`config.mk`:
```
export PLATFORM = asap7
export DESIGN_NAME = uart_rx
export DESIGN_NICKNAME = d
export VERILOG_FILES = /design/src/rtl/uart_rx.sv
export SDC_FILE = /design/constraint.sdc
export NUM_CORES = 1
export LEC_CHECK = 0
export BUFFER_PORTS_ARGS = -buffer_cell BUFx4_ASAP7_75t_R
export CORE_AREA = 3 3 9.7 9.9
export CORNER = BC
export CTS_CLUSTER_SIZE = 30
export DETAILED_ROUTE_END_ITERATION = 16
export DIE_AREA = 0 0 12.7 12.9
export PLACE_DENSITY = 0.87
export SLEW_MARGIN = 15
export SYNTH_ARGS = -nofsm -noshare
export SYNTH_HDL_FRONTEND = slang
export SYNTH_SLANG_ARGS = --single-unit
```
`constraint.sdc`:
```
# times in ps, capacitances in fF
create_clock -name clock_out -period 210 [get_ports clock_out]
set_clock_uncertainty 5 [all_clocks]
set_input_delay 0 -clock clock_out [delete_from_list [all_inputs] [get_ports clock_out]]
set_output_delay 0 -clock clock_out [all_outputs]
set_load 1 [all_outputs]
```
`src/rtl/uart_rx.sv`:
```
// UART receive channel. It oversamples sdata_rx_in on clock_out, which runs at BAUDRATE*OVERSAMPLING, and samples each bit at its centre.
// Latency: the byte appears on data_rx_out/valid_rx_out one clock after the stop-bit centre sample.
// Backpressure: one output register. A good frame that arrives while that register is still full is dropped, and overrun_error_out pulses.
//
// Ports:
//   clock_out         baud-oversampling clock
//   nreset            asynchronous active-low reset
//   sdata_rx_in       asynchronous serial line, idles high
//   ready_rx_in       consumer accepts data_rx_out when valid_rx_out is high
//   data_rx_out       received byte, stable while valid_rx_out is high
//   valid_rx_out      data_rx_out holds an unconsumed byte
//   frame_error_out   one-cycle pulse: stop bit sampled low
//   overrun_error_out one-cycle pulse: good frame dropped, output register full
//   busy_rx_out       high while the receiver is not idle
module uart_rx #(
    parameter int BYTESIZES    = 8,
    parameter int OVERSAMPLING = 16
) (
    input  logic                 clock_out,
    input  logic                 nreset,
    input  logic                 sdata_rx_in,
    input  logic                 ready_rx_in,
    output logic [BYTESIZES-1:0] data_rx_out,
    output logic                 valid_rx_out,
    output logic                 frame_error_out,
    output logic                 overrun_error_out,
    output logic                 busy_rx_out
);

    localparam int CW  = $clog2(OVERSAMPLING);
    localparam int BIW = (BYTESIZES > 1) ? $clog2(BYTESIZES) : 1;

    localparam logic [CW-1:0]  CNT_HALF = CW'(OVERSAMPLING / 2 - 1);
    localparam logic [CW-1:0]  CNT_LAST = CW'(OVERSAMPLING - 1);
    localparam logic [BIW-1:0] BIT_LAST = BIW'(BYTESIZES - 1);

    typedef enum logic [2:0] {
        IDLE,
        START,
        DATA,
        STOP,
        WAIT_HIGH
    } state_t;

    state_t                 state;
    logic [CW-1:0]          cnt;
    logic [BIW-1:0]         bit_idx;
    logic [BYTESIZES-1:0]   shift_reg;
    logic                   deliver;
    logic                   rx_meta;
    logic                   rx_s;

    // Both synchronizer stages reset to the idle line level.
    // This stops a spurious start bit from being detected when reset is released.
    always_ff @(posedge clock_out or negedge nreset) begin
        if (!nreset) begin
            rx_meta <= 1'b1;
            rx_s    <= 1'b1;
        end else begin
            rx_meta <= sdata_rx_in;
            rx_s    <= rx_meta;
        end
    end

    always_ff @(posedge clock_out or negedge nreset) begin
        if (!nreset) begin
            state             <= IDLE;
            cnt               <= '0;
            bit_idx           <= '0;
            shift_reg         <= '0;
            deliver           <= 1'b0;
            data_rx_out       <= '0;
            valid_rx_out      <= 1'b0;
            frame_error_out   <= 1'b0;
            overrun_error_out <= 1'b0;
            busy_rx_out       <= 1'b0;
        end else begin
            frame_error_out   <= 1'b0;
            overrun_error_out <= 1'b0;
            deliver           <= 1'b0;
            cnt               <= cnt + 1'b1;

            case (state)
                IDLE: begin
                    if (!rx_s) begin
                        state       <= START;
                        cnt         <= '0;
                        busy_rx_out <= 1'b1;
                    end
                end

                // Re-check the line at the centre of the start bit.
                // A low that has already gone away is noise, so it is ignored without raising any flag.
                START: begin
                    if (cnt == CNT_HALF) begin
                        cnt <= '0;
                        if (rx_s) begin
                            state       <= IDLE;
                            busy_rx_out <= 1'b0;
                        end else begin
                            state   <= DATA;
                            bit_idx <= '0;
                        end
                    end
                end

                // From here on, a full bit period after each centre sample lands on the centre of the next bit.
                DATA: begin
                    if (cnt == CNT_LAST) begin
                        cnt                <= '0;
                        shift_reg[bit_idx] <= rx_s;
                        bit_idx            <= bit_idx + 1'b1;
                        if (bit_idx == BIT_LAST) begin
                            state <= STOP;
                        end
                    end
                end

                // The FSM returns to IDLE at the stop-bit centre.
                // This leaves half a bit period to catch the start edge of a back-to-back frame.
                STOP: begin
                    if (cnt == CNT_LAST) begin
                        cnt <= '0;
                        if (rx_s) begin
                            deliver     <= 1'b1;
                            state       <= IDLE;
                            busy_rx_out <= 1'b0;
                        end else begin
                            frame_error_out <= 1'b1;
                            state           <= WAIT_HIGH;
                        end
                    end
                end

                // A break or stuck-low line must not be treated as a fresh start bit.
                WAIT_HIGH: begin
                    if (rx_s) begin
                        state       <= IDLE;
                        cnt         <= '0;
                        busy_rx_out <= 1'b0;
                    end
                end

                default: begin
                    state       <= IDLE;
                    cnt         <= '0;
                    busy_rx_out <= 1'b0;
                end
            endcase

            // Output register.
            // A byte being consumed in this same cycle frees the slot for the new delivery.
            if (deliver) begin
                if (!valid_rx_out || ready_rx_in) begin
                    data_rx_out  <= shift_reg;
                    valid_rx_out <= 1'b1;
                end else begin
                    overrun_error_out <= 1'b1;
                end
            end else if (valid_rx_out && ready_rx_in) begin
                valid_rx_out <= 1'b0;
            end
        end
    end

endmodule

```
`asap7_excerpts/config.mk`:
```
# Excerpt of asap7/config.mk
# The design's config.mk overrides what is set with ?=.
export DONT_USE_CELLS          = *x1p*_ASAP7* *xp*_ASAP7*
export DONT_USE_CELLS          += SDF* ICG*
export MIN_ROUTING_LAYER       ?= M2
export MIN_CLK_ROUTING_LAYER   ?= M4
export MAX_ROUTING_LAYER       ?= M7
```
`asap7_excerpts/tech.lef`:
```
# Excerpt of asap7/lef/asap7_tech_1x_201209.lef
LAYER M1
  TYPE ROUTING ;
  DIRECTION VERTICAL ;
  PITCH 0.036 ;
  WIDTH 0.018 ;
END M1
LAYER M2
  TYPE ROUTING ;
  DIRECTION HORIZONTAL ;
  WIDTH 0.018 ;
  PITCH 0.045 0.036 ;
END M2
LAYER M3
  TYPE ROUTING ;
  DIRECTION VERTICAL ;
  PITCH 0.036 ;
  WIDTH 0.018 ;
END M3
LAYER M4
  TYPE ROUTING ;
  DIRECTION HORIZONTAL ;
  PITCH 0.048 ;
  WIDTH 0.024 ;
END M4
LAYER M5
  TYPE ROUTING ;
  DIRECTION VERTICAL ;
  PITCH 0.048 ;
  WIDTH 0.024 ;
END M5
LAYER M6
  TYPE ROUTING ;
  DIRECTION HORIZONTAL ;
  PITCH 0.064 ;
  WIDTH 0.032 ;
END M6
LAYER M7
  TYPE ROUTING ;
  DIRECTION VERTICAL ;
  PITCH 0.064 ;
  WIDTH 0.032 ;
  TYPE ROUTING ;
  DIRECTION VERTICAL ;
END M7
# Excerpt of asap7/lef/asap7sc7p5t_28_R_1x_220121a.lef
SITE asap7sc7p5t
  CLASS CORE ;
  SIZE 0.054 BY 0.270 ;
END asap7sc7p5t
```
`asap7_excerpts/setRC.tcl`:
```
# Excerpt of asap7/setRC.tcl
# kohm/um and fF/um, for estimates until the routed wires are extracted.
set_layer_rc -layer M2 -resistance 4.62311E-02 -capacitance 1.84542E-01
set_layer_rc -layer M3 -resistance 3.63251E-02 -capacitance 1.53955E-01
set_layer_rc -layer M4 -resistance 2.03083E-02 -capacitance 1.89434E-01
set_layer_rc -layer M5 -resistance 1.93005E-02 -capacitance 1.71593E-01
set_layer_rc -layer M6 -resistance 1.18619E-02 -capacitance 1.76146E-01
set_layer_rc -layer M7 -resistance 1.25311E-02 -capacitance 1.47030E-01
set_wire_rc -signal -resistance 3.23151E-02 -capacitance 1.73323E-01
set_wire_rc -clock -resistance 5.13971E-02 -capacitance 1.44549E-01
```
`asap7_excerpts/cells.lib`:
```
/* An excerpt, not the whole library; the values are those that the flow read. It holds, for a
   selection of cell families, the type with the most instances after synthesis of the first run.
   Some cells of the worst setup path after synthesis of the first run are included. Some of that
   path's arcs have their delay table, with only the index points near the path's slews and loads.
   Units and nominal conditions, the same in each file, are given once. Other cells, attributes and
   tables are omitted. */
/* asap7/lib/NLDM/asap7sc7p5t_AO_RVT_FF_nldm_211120.lib.gz */
library (asap7sc7p5t_AO_RVT_FF_nldm_211120) {
  delay_model : table_lookup;
  capacitive_load_unit (1,ff);
  leakage_power_unit : "1pW";
  time_unit : "1ps";
  voltage_unit : "1V";
  nom_temperature : 0;
  nom_voltage : 0.77;
  operating_conditions (PVT_0P77V_0C) {
    process : 1;
    temperature : 0;
    voltage : 0.77;
  }
  lu_table_template (delay_template_7x7_x1) {
    variable_1 : input_net_transition;
    variable_2 : total_output_net_capacitance;
  }
  cell (AOI21x1_ASAP7_75t_R) {
    area : 0.11664;
    pin (Y) {
      direction : output;
      function : "(!A1 * !B) + (!A2 * !B)";
      max_capacitance : 23.04;
      timing () {
        related_pin : "A2";
        timing_sense : negative_unate;
        timing_type : combinational;
        cell_rise (delay_template_7x7_x1) {
          index_1 ("10, 20");
          index_2 ("0.36, 0.72");
          values ( \
            "7.76555, 8.77546", \
            "9.39493, 10.5845" \
          );
        }
      }
    }
    pin (A1) {
      direction : input;
      capacitance : 1.23979;
      rise_capacitance : 1.22328;
      fall_capacitance : 1.23979;
    }
    pin (A2) {
      direction : input;
      capacitance : 1.08977;
      rise_capacitance : 1.08884;
      fall_capacitance : 1.08977;
    }
    pin (B) {
      direction : input;
      capacitance : 1.24162;
      rise_capacitance : 1.24162;
      fall_capacitance : 1.23913;
    }
  }
}
/* asap7/lib/NLDM/asap7sc7p5t_INVBUF_RVT_FF_nldm_220122.lib.gz */
library (asap7sc7p5t_INVBUF_RVT_FF_nldm_211120) {
  lu_table_template (delay_template_7x7_x1) {
    variable_1 : input_net_transition;
    variable_2 : total_output_net_capacitance;
  }
  cell (BUFx6f_ASAP7_75t_R) {
    area : 0.1458;
    pin (Y) {
      direction : output;
      function : "A";
      max_capacitance : 184.32;
      timing () {
        related_pin : "A";
        timing_sense : positive_unate;
        timing_type : combinational;
        cell_fall (delay_template_7x7_x1) {
          index_1 ("10, 20, 40");
          index_2 ("2.88, 5.76");
          values ( \
            "13.3651, 14.9841", \
            "16.4406, 18.0847", \
            "20.8547, 22.59" \
          );
        }
      }
    }
    pin (A) {
      direction : input;
      capacitance : 1.33316;
      rise_capacitance : 1.33316;
      fall_capacitance : 1.32962;
    }
  }
  cell (INVx1_ASAP7_75t_R) {
    area : 0.04374;
    leakage_power () {
      value : 32.6162;
    }
    pin (Y) {
      direction : output;
      function : "!A";
      max_capacitance : 46.08;
    }
    pin (A) {
      direction : input;
      capacitance : 0.683716;
      rise_capacitance : 0.683678;
      fall_capacitance : 0.683716;
    }
  }
}
/* asap7/lib/NLDM/asap7sc7p5t_OA_RVT_FF_nldm_211120.lib.gz */
library (asap7sc7p5t_OA_RVT_FF_nldm_211120) {
  cell (OA21x2_ASAP7_75t_R) {
    area : 0.10206;
    leakage_power () {
      value : 118.393;
    }
    pin (Y) {
      direction : output;
      function : "(A1 * B) + (A2 * B)";
      max_capacitance : 92.16;
    }
    pin (A1) {
      direction : input;
      capacitance : 0.618357;
      rise_capacitance : 0.61012;
      fall_capacitance : 0.618357;
    }
    pin (A2) {
      direction : input;
      capacitance : 0.64849;
      rise_capacitance : 0.64849;
      fall_capacitance : 0.648421;
    }
    pin (B) {
      direction : input;
      capacitance : 0.636321;
      rise_capacitance : 0.636321;
      fall_capacitance : 0.629252;
    }
  }
}
/* asap7/lib/NLDM/asap7sc7p5t_SIMPLE_RVT_FF_nldm_211120.lib.gz */
library (asap7sc7p5t_SIMPLE_RVT_FF_nldm_250407) {
  lu_table_template (delay_template_7x7) {
    variable_1 : input_net_transition;
    variable_2 : total_output_net_capacitance;
  }
  cell (OR2x2_ASAP7_75t_R) {
    area : 0.08748;
    pin (Y) {
      direction : output;
      function : "(A) + (B)";
      max_capacitance : 92.16;
      timing () {
        related_pin : "B";
        timing_sense : positive_unate;
        timing_type : combinational;
        cell_fall (delay_template_7x7) {
          index_1 ("5, 10, 20");
          index_2 ("1.44, 2.88");
          values ( \
            "16.225, 18.6723", \
            "17.7157, 20.1673", \
            "20.7449, 23.1828" \
          );
        }
      }
    }
    pin (A) {
      direction : input;
      capacitance : 0.574119;
      rise_capacitance : 0.561511;
      fall_capacitance : 0.574119;
    }
    pin (B) {
      direction : input;
      capacitance : 0.572042;
      rise_capacitance : 0.572042;
      fall_capacitance : 0.571471;
    }
  }
  cell (OR3x1_ASAP7_75t_R) {
    area : 0.08748;
    pin (Y) {
      direction : output;
      function : "(A) + (B) + (C)";
      max_capacitance : 46.08;
      timing () {
        related_pin : "C";
        timing_sense : positive_unate;
        timing_type : combinational;
        cell_fall (delay_template_7x7) {
          index_1 ("5, 10, 20");
          index_2 ("0.72, 1.44");
          values ( \
            "19.7481, 22.3152", \
            "20.6325, 23.1986", \
            "22.3352, 24.8895" \
          );
        }
      }
    }
    pin (A) {
      direction : input;
      capacitance : 0.653695;
      rise_capacitance : 0.653695;
      fall_capacitance : 0.652467;
    }
    pin (B) {
      direction : input;
      capacitance : 0.613187;
      rise_capacitance : 0.60146;
      fall_capacitance : 0.613187;
    }
    pin (C) {
      direction : input;
      capacitance : 0.646268;
      rise_capacitance : 0.633163;
      fall_capacitance : 0.646268;
    }
  }
  cell (OR4x1_ASAP7_75t_R) {
    area : 0.10206;
    pin (Y) {
      direction : output;
      function : "(A) + (B) + (C) + (D)";
      max_capacitance : 46.08;
      timing () {
        related_pin : "D";
        timing_sense : positive_unate;
        timing_type : combinational;
        cell_fall (delay_template_7x7) {
          index_1 ("10, 20, 40");
          index_2 ("0.72, 1.44, 2.88");
          values ( \
            "26.2724, 29.148, 33.85", \
            "27.7786, 30.6621, 35.3639", \
            "30.1552, 33.0999, 37.8695" \
          );
        }
      }
    }
    pin (A) {
      direction : input;
      capacitance : 0.65693;
      rise_capacitance : 0.65693;
      fall_capacitance : 0.65538;
    }
    pin (B) {
      direction : input;
      capacitance : 0.613645;
      rise_capacitance : 0.602144;
      fall_capacitance : 0.613645;
    }
    pin (C) {
      direction : input;
      capacitance : 0.612334;
      rise_capacitance : 0.599666;
      fall_capacitance : 0.612334;
    }
    pin (D) {
      direction : input;
      capacitance : 0.630443;
      rise_capacitance : 0.61667;
      fall_capacitance : 0.630443;
    }
  }
}
/* asap7/lib/NLDM/asap7sc7p5t_SEQ_RVT_FF_nldm_220123.lib */
library (asap7sc7p5t_SEQ_RVT_FF_nldm_220123) {
  lu_table_template (delay_template_7x7) {
    variable_1 : input_net_transition;
    variable_2 : total_output_net_capacitance;
  }
  cell (DFFASRHQNx1_ASAP7_75t_R) {
    area : 0.37908;
    leakage_power () {
      value : 190.671;
    }
    pin (QN) {
      direction : output;
      function : "IQN";
      max_capacitance : 46.08;
      timing () {
        related_pin : "CLK";
        timing_sense : non_unate;
        timing_type : rising_edge;
        cell_fall (delay_template_7x7) {
          index_1 ("5, 10, 20");
          index_2 ("2.88, 5.76, 11.52");
          values ( \
            "46.7566, 56.3899, 71.9257", \
            "48.2945, 57.9249, 73.4601", \
            "51.0991, 60.73, 76.2625" \
          );
        }
      }
    }
    pin (CLK) {
      direction : input;
      capacitance : 0.503152;
      rise_capacitance : 0.503152;
      fall_capacitance : 0.502958;
    }
    pin (D) {
      direction : input;
      capacitance : 0.623429;
      rise_capacitance : 0.623429;
      fall_capacitance : 0.620511;
    }
    pin (RESETN) {
      direction : input;
      capacitance : 0.802909;
      rise_capacitance : 0.802909;
      fall_capacitance : 0.800303;
    }
    pin (SETN) {
      direction : input;
      capacitance : 1.16446;
      rise_capacitance : 1.16211;
      fall_capacitance : 1.16446;
    }
    ff (IQN,IQNN) {
      clear : "!SETN";
      clocked_on : "CLK";
      next_state : "!D";
      preset : "!RESETN";
    }
  }
}
```
Cells and area after synthesis of the first run, for the excerpt's cell types --
Cells by type:
- DFFASRHQNx1 | number 33, total area 12.510 um^2
- INVx1 | number 22, total area 0.962 um^2
- OA21x2 | number 16, total area 1.633 um^2
- AOI21x1 | number 8, total area 0.933 um^2
- OR3x1 | number 7, total area 0.612 um^2
- OR4x1 | number 4, total area 0.408 um^2
- OR2x2 | number 2, total area 0.175 um^2
- BUFx6f | number 1, total area 0.146 um^2
- other types (19) | number 76, total area 7.421 um^2
- total | number 169, total area 24.801 um^2

Cell delays on the worst setup path before layout of the first run --
OpenSTA, ideal clock, no wires.
Start of the path: path type register to register, launch clock arrival 0.0 ps
Arcs:
- DFFASRHQNx1 | timing arc CLK to QN, edge in and out rise to fall, input transition 0.0 ps, fanout 6, load 5.16 fF, arc delay 52.8 ps
- OR4x1 | timing arc D to Y, edge in and out fall to fall, input transition 37.6 ps, fanout 3, load 1.69 fF, arc delay 33.6 ps
- OR4x1 | timing arc D to Y, edge in and out fall to fall, input transition 15.3 ps, fanout 1, load 1.33 fF, arc delay 29.5 ps
- BUFx6f | timing arc A to Y, edge in and out fall to fall, input transition 13.6 ps, fanout 6, load 5.68 fF, arc delay 16.0 ps
- OR2x2 | timing arc B to Y, edge in and out fall to fall, input transition 8.4 ps, fanout 3, load 1.91 fF, arc delay 18.0 ps
- OR3x1 | timing arc C to Y, edge in and out fall to fall, input transition 9.7 ps, fanout 1, load 1.09 fF, arc delay 21.9 ps
- AOI21x1 | timing arc A2 to Y, edge in and out fall to rise, input transition 10.8 ps, fanout 1, load 0.62 fF, arc delay 8.6 ps
End of the path: arrival 180.6 ps, data required time 189.9 ps, slack 9.3 ps

==> results.yml, run 1 <==
status:
  status: "complete, but fails checks"
  violations: "negative hold slack"
routing:
  wl_microns: 417
  ant_nets: 0
  drt_iter0_markers: 19
  dr.max_layer_used: "M5"
  drc: 0
  dr.pass1.iters: 2
  viasPerCell: 5.85
  wl_m4_microns: 46
  wl_m2_microns: 154
  wire_per_inst_microns: 1.46
  routed-wl-m3_microns: 204
  vias: 1668
setup_path:
  cp_max_fo: 9
  endpoint_kind: "flip-flop"
  cp_data_required_time_ps: 230
  path_class: "flip-flop to flip-flop"
  worst_setup_path_start_kind: "flip-flop"
  crit_arrival_ps: 221
power_and_ir_drop:
  max-vdd-ir-drop_mv: 4.87
  powerDensity_mw_per_mm2: 26500
  p_leak_nw: 15.6
synth:
  synth_warnings: 1
  synth-seq-area-share: 0.504
  syn-instance-count: 169
  synth_area_per_cell_sq_um: 0.147
  ys_seq_elements: 33
  synth_cell_types: 27
  synth_area_sq_um: 24.8
floorplanning:
  fp.dieW_microns: 12.7
  start_util: 0.576
  die_area_sq_um: 164
  fp-row-count: 24
  core_sq_um: 43.0
  die_h_microns: 12.9
  num_io_pins: 16
cts:
  cts_tree: "built"
  cts_setup_buffers: 0
  cts_made_buffers: 5
  clkSinkCount: 33
  cts.clk_slew.worst_paths_ps: 24
  ctsLongestPathBuffers: 2
  htree_num_levels: 2
  cts.repair.resized: 0
  root_buffer: "BUFx2"
  clk_latency_ps: 38
global_route:
  overflow: 0
  grt_max_degree: 34
  gr-usage-all-layers: 0.0333
  grt_pass1_wl_microns: 717
  grt_pass1_vias: 1576
worst_hold_path:
  hp-class: "primary input to asynchronous set/reset pin"
placed_design:
  gp_congestion: 0.495
  io_buffers: 15
  dpl_cell_area_sq_um: 29.4
  pre_cts_slack_ps: 14.1
  place_hpwl_microns: 325
finish:
  final_nets: 240
  areaGrowthSynthToFinish_pct: 24.4
  drive_above_1_share: 0.354
  fin_area_sq_um: 30.9
  n_antenna_cell: 0
timing:
  setup_viol: 0
  timing.final.ws_setup_ps: 8.71
  tns_ps: 0
  whs_ps: -0.638
  worst_pin_slew_ps: 104
  fmax_mhz: 4970
  period_minus_slack_ps: 201
  relSlewSlack: 0.675
  drv_slew: 0
  hold_viol_final: 14
  rsz0062_at_grt: "false"
  finalCritPeriodShare: 0.959
flow_run:
  drv_cap: 0
==> layout make-up <==
class	instances	area [sq um]
Clock buffer	6	0.598
Clock inverter	2	0.146
Fill cell	205	12.2
Inverter	23	1.05
Multi-Input combinational cell	103	10.4
Sequential cell	33	12.5
Tap cell	48	1.40
Tie cell	33	1.44
Timing Repair Buffer	37	3.31
==> kinds of logic (layout without fill, tap and decap cells) <==
| kind of cell | after synthesis | after routing | share of synthesized area |
|---|---|---|---|
| AOI/OAI and AO/OA | 35 | 35 | 0.153 |
| buffers and inverters | 32 | 68 | 0.0747 |
| other | 1 | 33 | 0.00176 |
| DFF | 33 | 33 | 0.504 |
| and+or+nand+nor | 65 | 65 | 0.247 |
| xor gates and xnor gates | 3 | 3 | 0.0194 |
==> cell usage after synthesis (all sizes together) <==
cell / number / area, sq um
AO21: 3 / 0.262
NOR2: 13 / 1.31
AND4: 9 / 0.991
XOR2: 2 / 0.321
OR3: 7 / 0.612
OAI21: 4 / 0.467
INV: 23 / 1.05
OR4: 4 / 0.408
TIEHI: 1 / 0.0437
XNOR2: 1 / 0.160
OA211: 2 / 0.233
NAND2: 13 / 1.14
OR2: 2 / 0.175
OA21: 16 / 1.63
AND3: 10 / 0.875
AOI21: 8 / 0.933
BUF: 9 / 0.802
AND2: 7 / 0.612
AO32: 1 / 0.117
OAI22: 1 / 0.146
DFFASRHQN: 33 / 12.5
==> layout by cell type, fill, tap and decap left out, drive strengths merged <==
cell	n
AO32	1
XNOR2	1
OA211	2
AND4	9
DFFASRHQN	33
AO21	3
OR2	2
AND2	7
AND3	10
TIEHI	33
OR3	7
OAI21	4
NAND2	13
NOR2	13
OAI22	1
OR4	4
AOI21	8
INV	25
BUF	43
XOR2	2
OA21	16
==> stage by stage <==
stage	utilization	total power, mW	cells	hold slack, ps
after floorplan	-	0.584	201	-30.8
after global placement	0.683	0.662	267	1.33
after detailed placement	0.683	0.665	267	1.51
after CTS	0.717	0.818	285	0.0394
after global routing	0.717	0.849	285	0.00264
final	0.717	0.816	285	-0.638
==> critical path, stage by stage (launching register included) <==
cell	delay [ps]
DFFASRHQNx1	70
INVx4	16
OR4x1	40
OR2x2	25
OR3x1	22
AOI21x1	9
==> routing by layer <==
metal,GRT usage,up-vias
M1,-,657
M2,0.0730,902
M3,0.0633,96
M4,0.0155,13
M5,0.0104,0
M6,0,0
M7,0,-
==> where the power goes <==
group          internal [mW]  switching (mW)  total (mW)
combinational          0.203           0.179       0.381
sequential             0.235          0.0480       0.283
clock                 0.0692          0.0831       0.152
total                  0.507           0.310       0.816
==> path summary, 6_finish.rpt <==
check | from | to | slack (ps) | depth (start not counted)
min reg2reg | rx_meta$_DFF_PN1_ | rx_s$_DFF_PN1_ | 28 | 1
max reg2reg | state[0]$_DFFE_PN0P_ | shift_reg[6]$_DFFE_PN0P_ | 9 | 5
max in group asynchronous | nreset | rx_s$_DFF_PN1_ | 153 | 3
max | state[0]$_DFFE_PN0P_ | shift_reg[6]$_DFFE_PN0P_ | 9 | 5
min in group clock_out | sdata_rx_in | rx_meta$_DFF_PN1_ | 7 | 5
min | nreset | valid_rx_out$_DFFE_PN0P_ | -0.6 | 3
==> repair_timing <==
action                                 4_1_cts  5_1_grt
endpoints found under the hold margin       36        0
hold buffers                                10        0
setup endpoints to repair                    0        0
(Power assumes the default switching activity.)
==> run 2: changes to the inputs <==
--- a/config.mk
+++ b/config.mk
@@ -11,7 +11,7 @@
 export CTS_CLUSTER_SIZE = 30
 export DETAILED_ROUTE_END_ITERATION = 16
 export DIE_AREA = 0 0 12.7 12.9
-export PLACE_DENSITY = 0.87
+export PLACE_DENSITY_LB_ADDON = 0.08
 export SLEW_MARGIN = 15
 export SYNTH_ARGS = -nofsm -noshare
 export SYNTH_HDL_FRONTEND = slang
==> constraint.sdc (replaced) <==
# times in ps, capacitances in fF
create_clock -name clock_out -period 190 [get_ports clock_out]
set_clock_uncertainty 5 [all_clocks]
set_input_delay 0 -clock clock_out [delete_from_list [all_inputs] [get_ports clock_out]]
set_output_delay 0 -clock clock_out [all_outputs]
set_load 1 [all_outputs]
==> run 2 against run 1 <==
Compared with the run above: the run ends with negative hold slack, negative setup slack unresolved; wire length up 5.8%; design area increased by 3.3%; total power is 21% higher; register-to-register slack worse by 11 ps; global-route usage increased by 0.14 points; die area did not move; worst hold slack lost 2.4 ps; critical path depth did not move; sequential power rose by 5%; first-iteration DRC count grew 89%; critical endpoint is now state[0]$_DFFE_PN0P_; largest power group unchanged.
==> results.yml, run 2 (same netlist as run 1, synthesis figures left out) <==
power_and_ir_drop:
  seqPwrFrac: 0.300
  p_int_uw: 637
  power_switching_uw: 351
  share_comb_of_total_power: 0.499
  max-vdd-ir-drop_mv: 6.78
  p_leak_nw: 16.8
  powerDensity_mw_per_mm2: 31000
  clock_power_share: 0.201
  power_uw: 988
  power_switching_share: 0.355
timing:
  setup_viol: 5
  rsz0062_at_grt: "true"
  worst_pin_slew_ps: 111
  period_minus_slack_ps: 192
  timing.final.ws_setup_ps: -2.24
  fmax_mhz: 5200
  relSlewSlack: 0.653
  whs_ps: -3.05
  hold_viol_final: 4
  finalCritPeriodShare: 1.01
  drv_slew: 0
finish:
  final_cells: 294
  final_cell_mix: "33 x DFFASRHQNx1, 33 x TIEHIx1, 22 x INVx1"
  n_antenna_cell: 0
  multi_input_comb_area_sq_um: 10.4
  areaGrowthSynthToFinish_pct: 28.5
  drive_above_1_share: 0.382
  fin_util: 0.741
  final_nets: 249
  num-fill-cells: 192
  regArea_sq_um: 12.5
routing:
  dr.pass1.iters: 3
  wire_per_inst_microns: 1.50
  vias: 1698
  wl_microns: 441
  ant_nets: 0
  drc: 0
  viasPerCell: 5.78
  drt_iter0_markers: 36
status:
  status: "complete, but fails checks"
  violations: "negative hold slack, negative setup slack"
floorplanning:
  start_util: 0.576
  die_area_sq_um: 164
  die_h_microns: 12.9
  num_io_pins: 16
  fp.dieW_microns: 12.7
  fp-row-count: 24
  core_sq_um: 43.0
setup_path:
  path_class: "flip-flop to flip-flop"
  cp_data_required_time_ps: 210
  crit_start: "state[2]$_DFFE_PN0P_"
  cp_max_fo: 6
  crit_arrival_ps: 212
  worst_setup_path_start_kind: "flip-flop"
  r2r-start: "state[2]$_DFFE_PN0P_"
  endpoint_kind: "flip-flop"
cts:
  cts_made_buffers: 5
  cts.clk_slew.worst_paths_ps: 22
  root_buffer: "BUFx2"
  cts.repair.resized: 0
  clk_latency_ps: 37
  cts_tree: "built"
  clkSinkCount: 33
  ctsLongestPathBuffers: 2
  htree_num_levels: 2
placed_design:
  place_hpwl_microns: 345
  place_inst: 275
  io_buffers: 15
  gp_congestion: 0.524
  pre_cts_slack_ps: 2.54
global_route:
  grt_pass1_vias: 1625
  gr-usage-all-layers: 0.0348
  grt_max_degree: 34
  overflow: 0
  grt_pass1_wl_microns: 758
flow_run:
  drv_cap: 0
worst_hold_path:
  hp-class: "primary input to asynchronous set/reset pin"
==> run 2: timing repair <==
item | 4_1_cts | 5_1_grt
endpoints found under the setup margin | 5 | 8
hold buffers | 10 | 0
pin swaps | 4 | 8
setup buffers | 1 | 0
endpoints found under the hold margin | 36 | 0
==> run 2: final timing paths <==
check | slack [ps] | cells after the start | end
min in group clock_out | 7 | 5 | rx_meta$_DFF_PN1_
hold reg to reg | 27 | 1 | rx_s$_DFF_PN1_
max in group asynchronous | 129 | 3 | rx_s$_DFF_PN1_
hold / removal | -3 | 3 | data_rx_out[1]$_DFFE_PN0P_
setup / recovery | -2 | 5 | state[0]$_DFFE_PN0P_
setup reg to reg | -2 | 5 | state[0]$_DFFE_PN0P_
==> run 2: cell type report <==
| class | count | share of cell area |
|---|---|---|
| clock buffer | 8 | 0.0284 |
| inverter | 23 | 0.0329 |
| sequential | 33 | 0.392 |
| tap | 48 | 0.0439 |
| timing repair buffer | 46 | 0.130 |
| multi-input combinational | 103 | 0.327 |
| tie | 33 | 0.0453 |
==> run 2: power groups by stage <==
stage / Clock [mW] / Combinational (mW) / Sequential, mW
floorplan: 0 / 0.340 / 0.307
global placement: 0 / 0.472 / 0.303
detailed placement: 0 / 0.479 / 0.304
CTS: 0.202 / 0.492 / 0.297
global route: 0.209 / 0.513 / 0.300
finish: 0.199 / 0.493 / 0.297
==> run 2: per-stage QoR <==
| step | setup TNS, ps | area, sq um |
|---|---|---|
| after floorplan | -38.8 | 26.2 |
| after global placement | 0 | 30.2 |
| after detailed placement | 0 | 30.2 |
| after CTS | -1.10 | 31.9 |
| after global routing | -29.0 | 31.9 |
| final | -5.37 | 31.9 |
==> run 2: metal layers <==
metal	vias to the layer above	global-route usage	wire (microns)
M7	-	0	0
M6	0	0	0
M5	0	0.00741	5
M4	10	0.0146	27
M3	59	0.0705	234
M2	954	0.0754	173
M1	675	-	-
==> run 2: worst max-delay path, cell delays in order, from the launching register on <==
cell and delay [ps]:
DFFASRHQNx1 60, AND2x2 24, OA211x2 25, OR4x1 31, INVx1 15, OA21x2 19
==> run 3: changes to the inputs <==
--- a/config.mk
+++ b/config.mk
@@ -6,11 +6,11 @@
 export NUM_CORES = 1
 export LEC_CHECK = 0
 export BUFFER_PORTS_ARGS = -buffer_cell BUFx4_ASAP7_75t_R
-export CORE_AREA = 3 3 9.7 9.9
+export CORE_AREA = 3 3 9.6 9.8
 export CORNER = BC
 export CTS_CLUSTER_SIZE = 30
 export DETAILED_ROUTE_END_ITERATION = 16
-export DIE_AREA = 0 0 12.7 12.9
+export DIE_AREA = 0 0 12.6 12.8
 export PLACE_DENSITY_LB_ADDON = 0.08
 export SLEW_MARGIN = 15
 export SYNTH_ARGS = -nofsm -noshare
==> run 3 against run 2 <==
Compared with the run above: the flow still finishes with violations (negative hold slack, negative setup slack); wire length increased by 0.68%; critical endpoint unchanged; design area increased by 1.1%; utilization increased by 2.1 points; first-iteration DRC count increased by 22%; non-clock buffer count increased by 3; maximum frequency increased by 0.80%; critical path type unchanged; via count increased by 1.4%; global-route usage about the same; worst hold slack about the same.
==> results.yml, run 3 (same netlist as run 1, synthesis figures left out) <==
status:
  status: "complete, but fails checks"
  violations: "negative hold slack, negative setup slack"
cts:
  cts_made_buffers: 5
  clk_latency_ps: 37
  cts_tree: "built"
  htree_num_levels: 2
  root_buffer: "BUFx2"
  ctsLongestPathBuffers: 2
  clkSinkCount: 33
  cts.clk_slew.worst_paths_ps: 24
global_route:
  overflow: 0
  grt_pass1_wl_microns: 754
  grt_pass1_vias: 1619
  gr-usage-all-layers: 0.0350
  grt_max_degree: 34
floorplanning:
  die_area_sq_um: 161
  die_h_microns: 12.8
  start_util: 0.586
  fp.dieW_microns: 12.6
  fp-row-count: 24
  num_io_pins: 16
  core_sq_um: 42.3
setup_path:
  worst_setup_path_start_kind: "flip-flop"
  crit_arrival_ps: 220
  worstReg2RegEnd: "state[0]$_DFFE_PN0P_"
  cp_max_fo: 3
  endpoint_kind: "flip-flop"
  cp_data_required_time_ps: 219
  r2r-start: "cnt[1]$_DFF_PN0_"
  path_class: "flip-flop to flip-flop"
  rr_worst_depth: 7
  rrSetupSlack_ps: -0.7
finish:
  drive_above_1_share: 0.394
  n_antenna_cell: 0
  final_cells: 297
  final_nets: 252
  final_cell_mix: "33 x DFFASRHQNx1, 33 x TIEHIx1, 22 x INVx1"
  num-fill-cells: 206
  fin_area_sq_um: 32.2
  areaGrowthSynthToFinish_pct: 30.0
routing:
  drc: 0
  drt_iter0_markers: 44
  wire_per_inst_microns: 1.49
  ant_nets: 0
  vias: 1721
  dr.pass1.iters: 3
  viasPerCell: 5.79
  wl_microns: 444
power_and_ir_drop:
  max-vdd-ir-drop_mv: 7.40
  p_leak_nw: 17.4
  powerDensity_mw_per_mm2: 31000
timing:
  period_minus_slack_ps: 191
  drv_slew: 0
  finalCritPeriodShare: 1.00
  timing.final.ws_setup_ps: -0.710
  relSlewSlack: 0.650
  rsz0062_at_grt: "true"
  setup_viol: 1
  fmax_mhz: 5240
  worst_pin_slew_ps: 112
  whs_ps: -3.01
  hold_viol_final: 5
flow_run:
  drv_cap: 0
worst_hold_path:
  hp-class: "primary input to asynchronous set/reset pin"
placed_design:
  place_inst: 274
  dpl_cell_area_sq_um: 30.1
  io_buffers: 15
  place_hpwl_microns: 334
  gp_congestion: 0.506
## run 3: cell count changes in the layout (fill, tap and decap cells not counted), sizes merged
cell / delta
BUF: +3
## run 3: worst max-delay path by stage
stage	from	to	slack, ps
final	cnt[1]$_DFF_PN0_	state[0]$_DFFE_PN0P_	-0.7
after global placement	cnt[1]$_DFF_PN0_	shift_reg[2]$_DFFE_PN0P_	4
after detailed placement	cnt[2]$_DFF_PN0_	shift_reg[6]$_DFFE_PN0P_	1
after CTS	cnt[2]$_DFF_PN0_	shift_reg[6]$_DFFE_PN0P_	0.8
after global routing	cnt[1]$_DFF_PN0_	state[0]$_DFFE_PN0P_	-4
after floorplan	cnt[3]$_DFF_PN0_	shift_reg[6]$_DFFE_PN0P_	-10
## run 3: what timing repair did
| action | 4_1_cts | 5_1_grt |
|---|---|---|
| setup buffers | 3 | 2 |
| pin swaps | 2 | 6 |
| endpoints found under the setup margin | 5 | 8 |
| hold buffers | 10 | 0 |
| gates resized for setup | 0 | 2 |
| endpoints found under the hold margin | 36 | 0 |
## run 3: routing by layer
metal / global-route usage / up-vias / routed length (microns)
M1: - / 681 / -
M2: 0.0747 / 944 / 171
M4: 0.0140 / 10 / 38
M6: 0 / 0 / 0
M5: 0.00749 / 0 / 5
M7: 0 / - / 0
M3: 0.0722 / 86 / 229
## run 3: final cells by class
type                       instances  area, sq um  share of cell area
timing repair buffer              49         4.51               0.140
tie                               33         1.44              0.0448
multi-input combinational        103         10.4               0.323
inverter                          23         1.05              0.0326
sequential                        33         12.5               0.388
clock buffer                       8        0.904              0.0280
tap                               48         1.40              0.0434
## run 3: worst max-delay path: stages (launching register included)
cell,delay [ps]
DFFASRHQNx1,48
OR4x1,32
BUFx3,15
AND3x1,10
OR4x1,32
BUFx3,17
AO21x1,16
OA21x2,12
## run 3: stage by stage
stage          setup TNS (ps)  setup WS [ps]  hold slack [ps]   util  total power, mW
2_1_floorplan           -38.8          -9.93            -30.8      -            0.647
3_3_place_gp                0           3.50             1.48  0.710            0.761
3_5_place_dp                0           1.46             1.45  0.710            0.770
4_1_cts                     0          0.752            0.757  0.756            0.989
5_1_grt                 -9.77          -4.16            0.613  0.761             1.03
6_report               -0.710         -0.710            -3.01  0.761            0.998
## run 3: power breakdown
part	switching, mW	internal [mW]
registers	0.0349	0.259
clock network	0.0852	0.113
logic	0.234	0.272
total	0.354	0.644
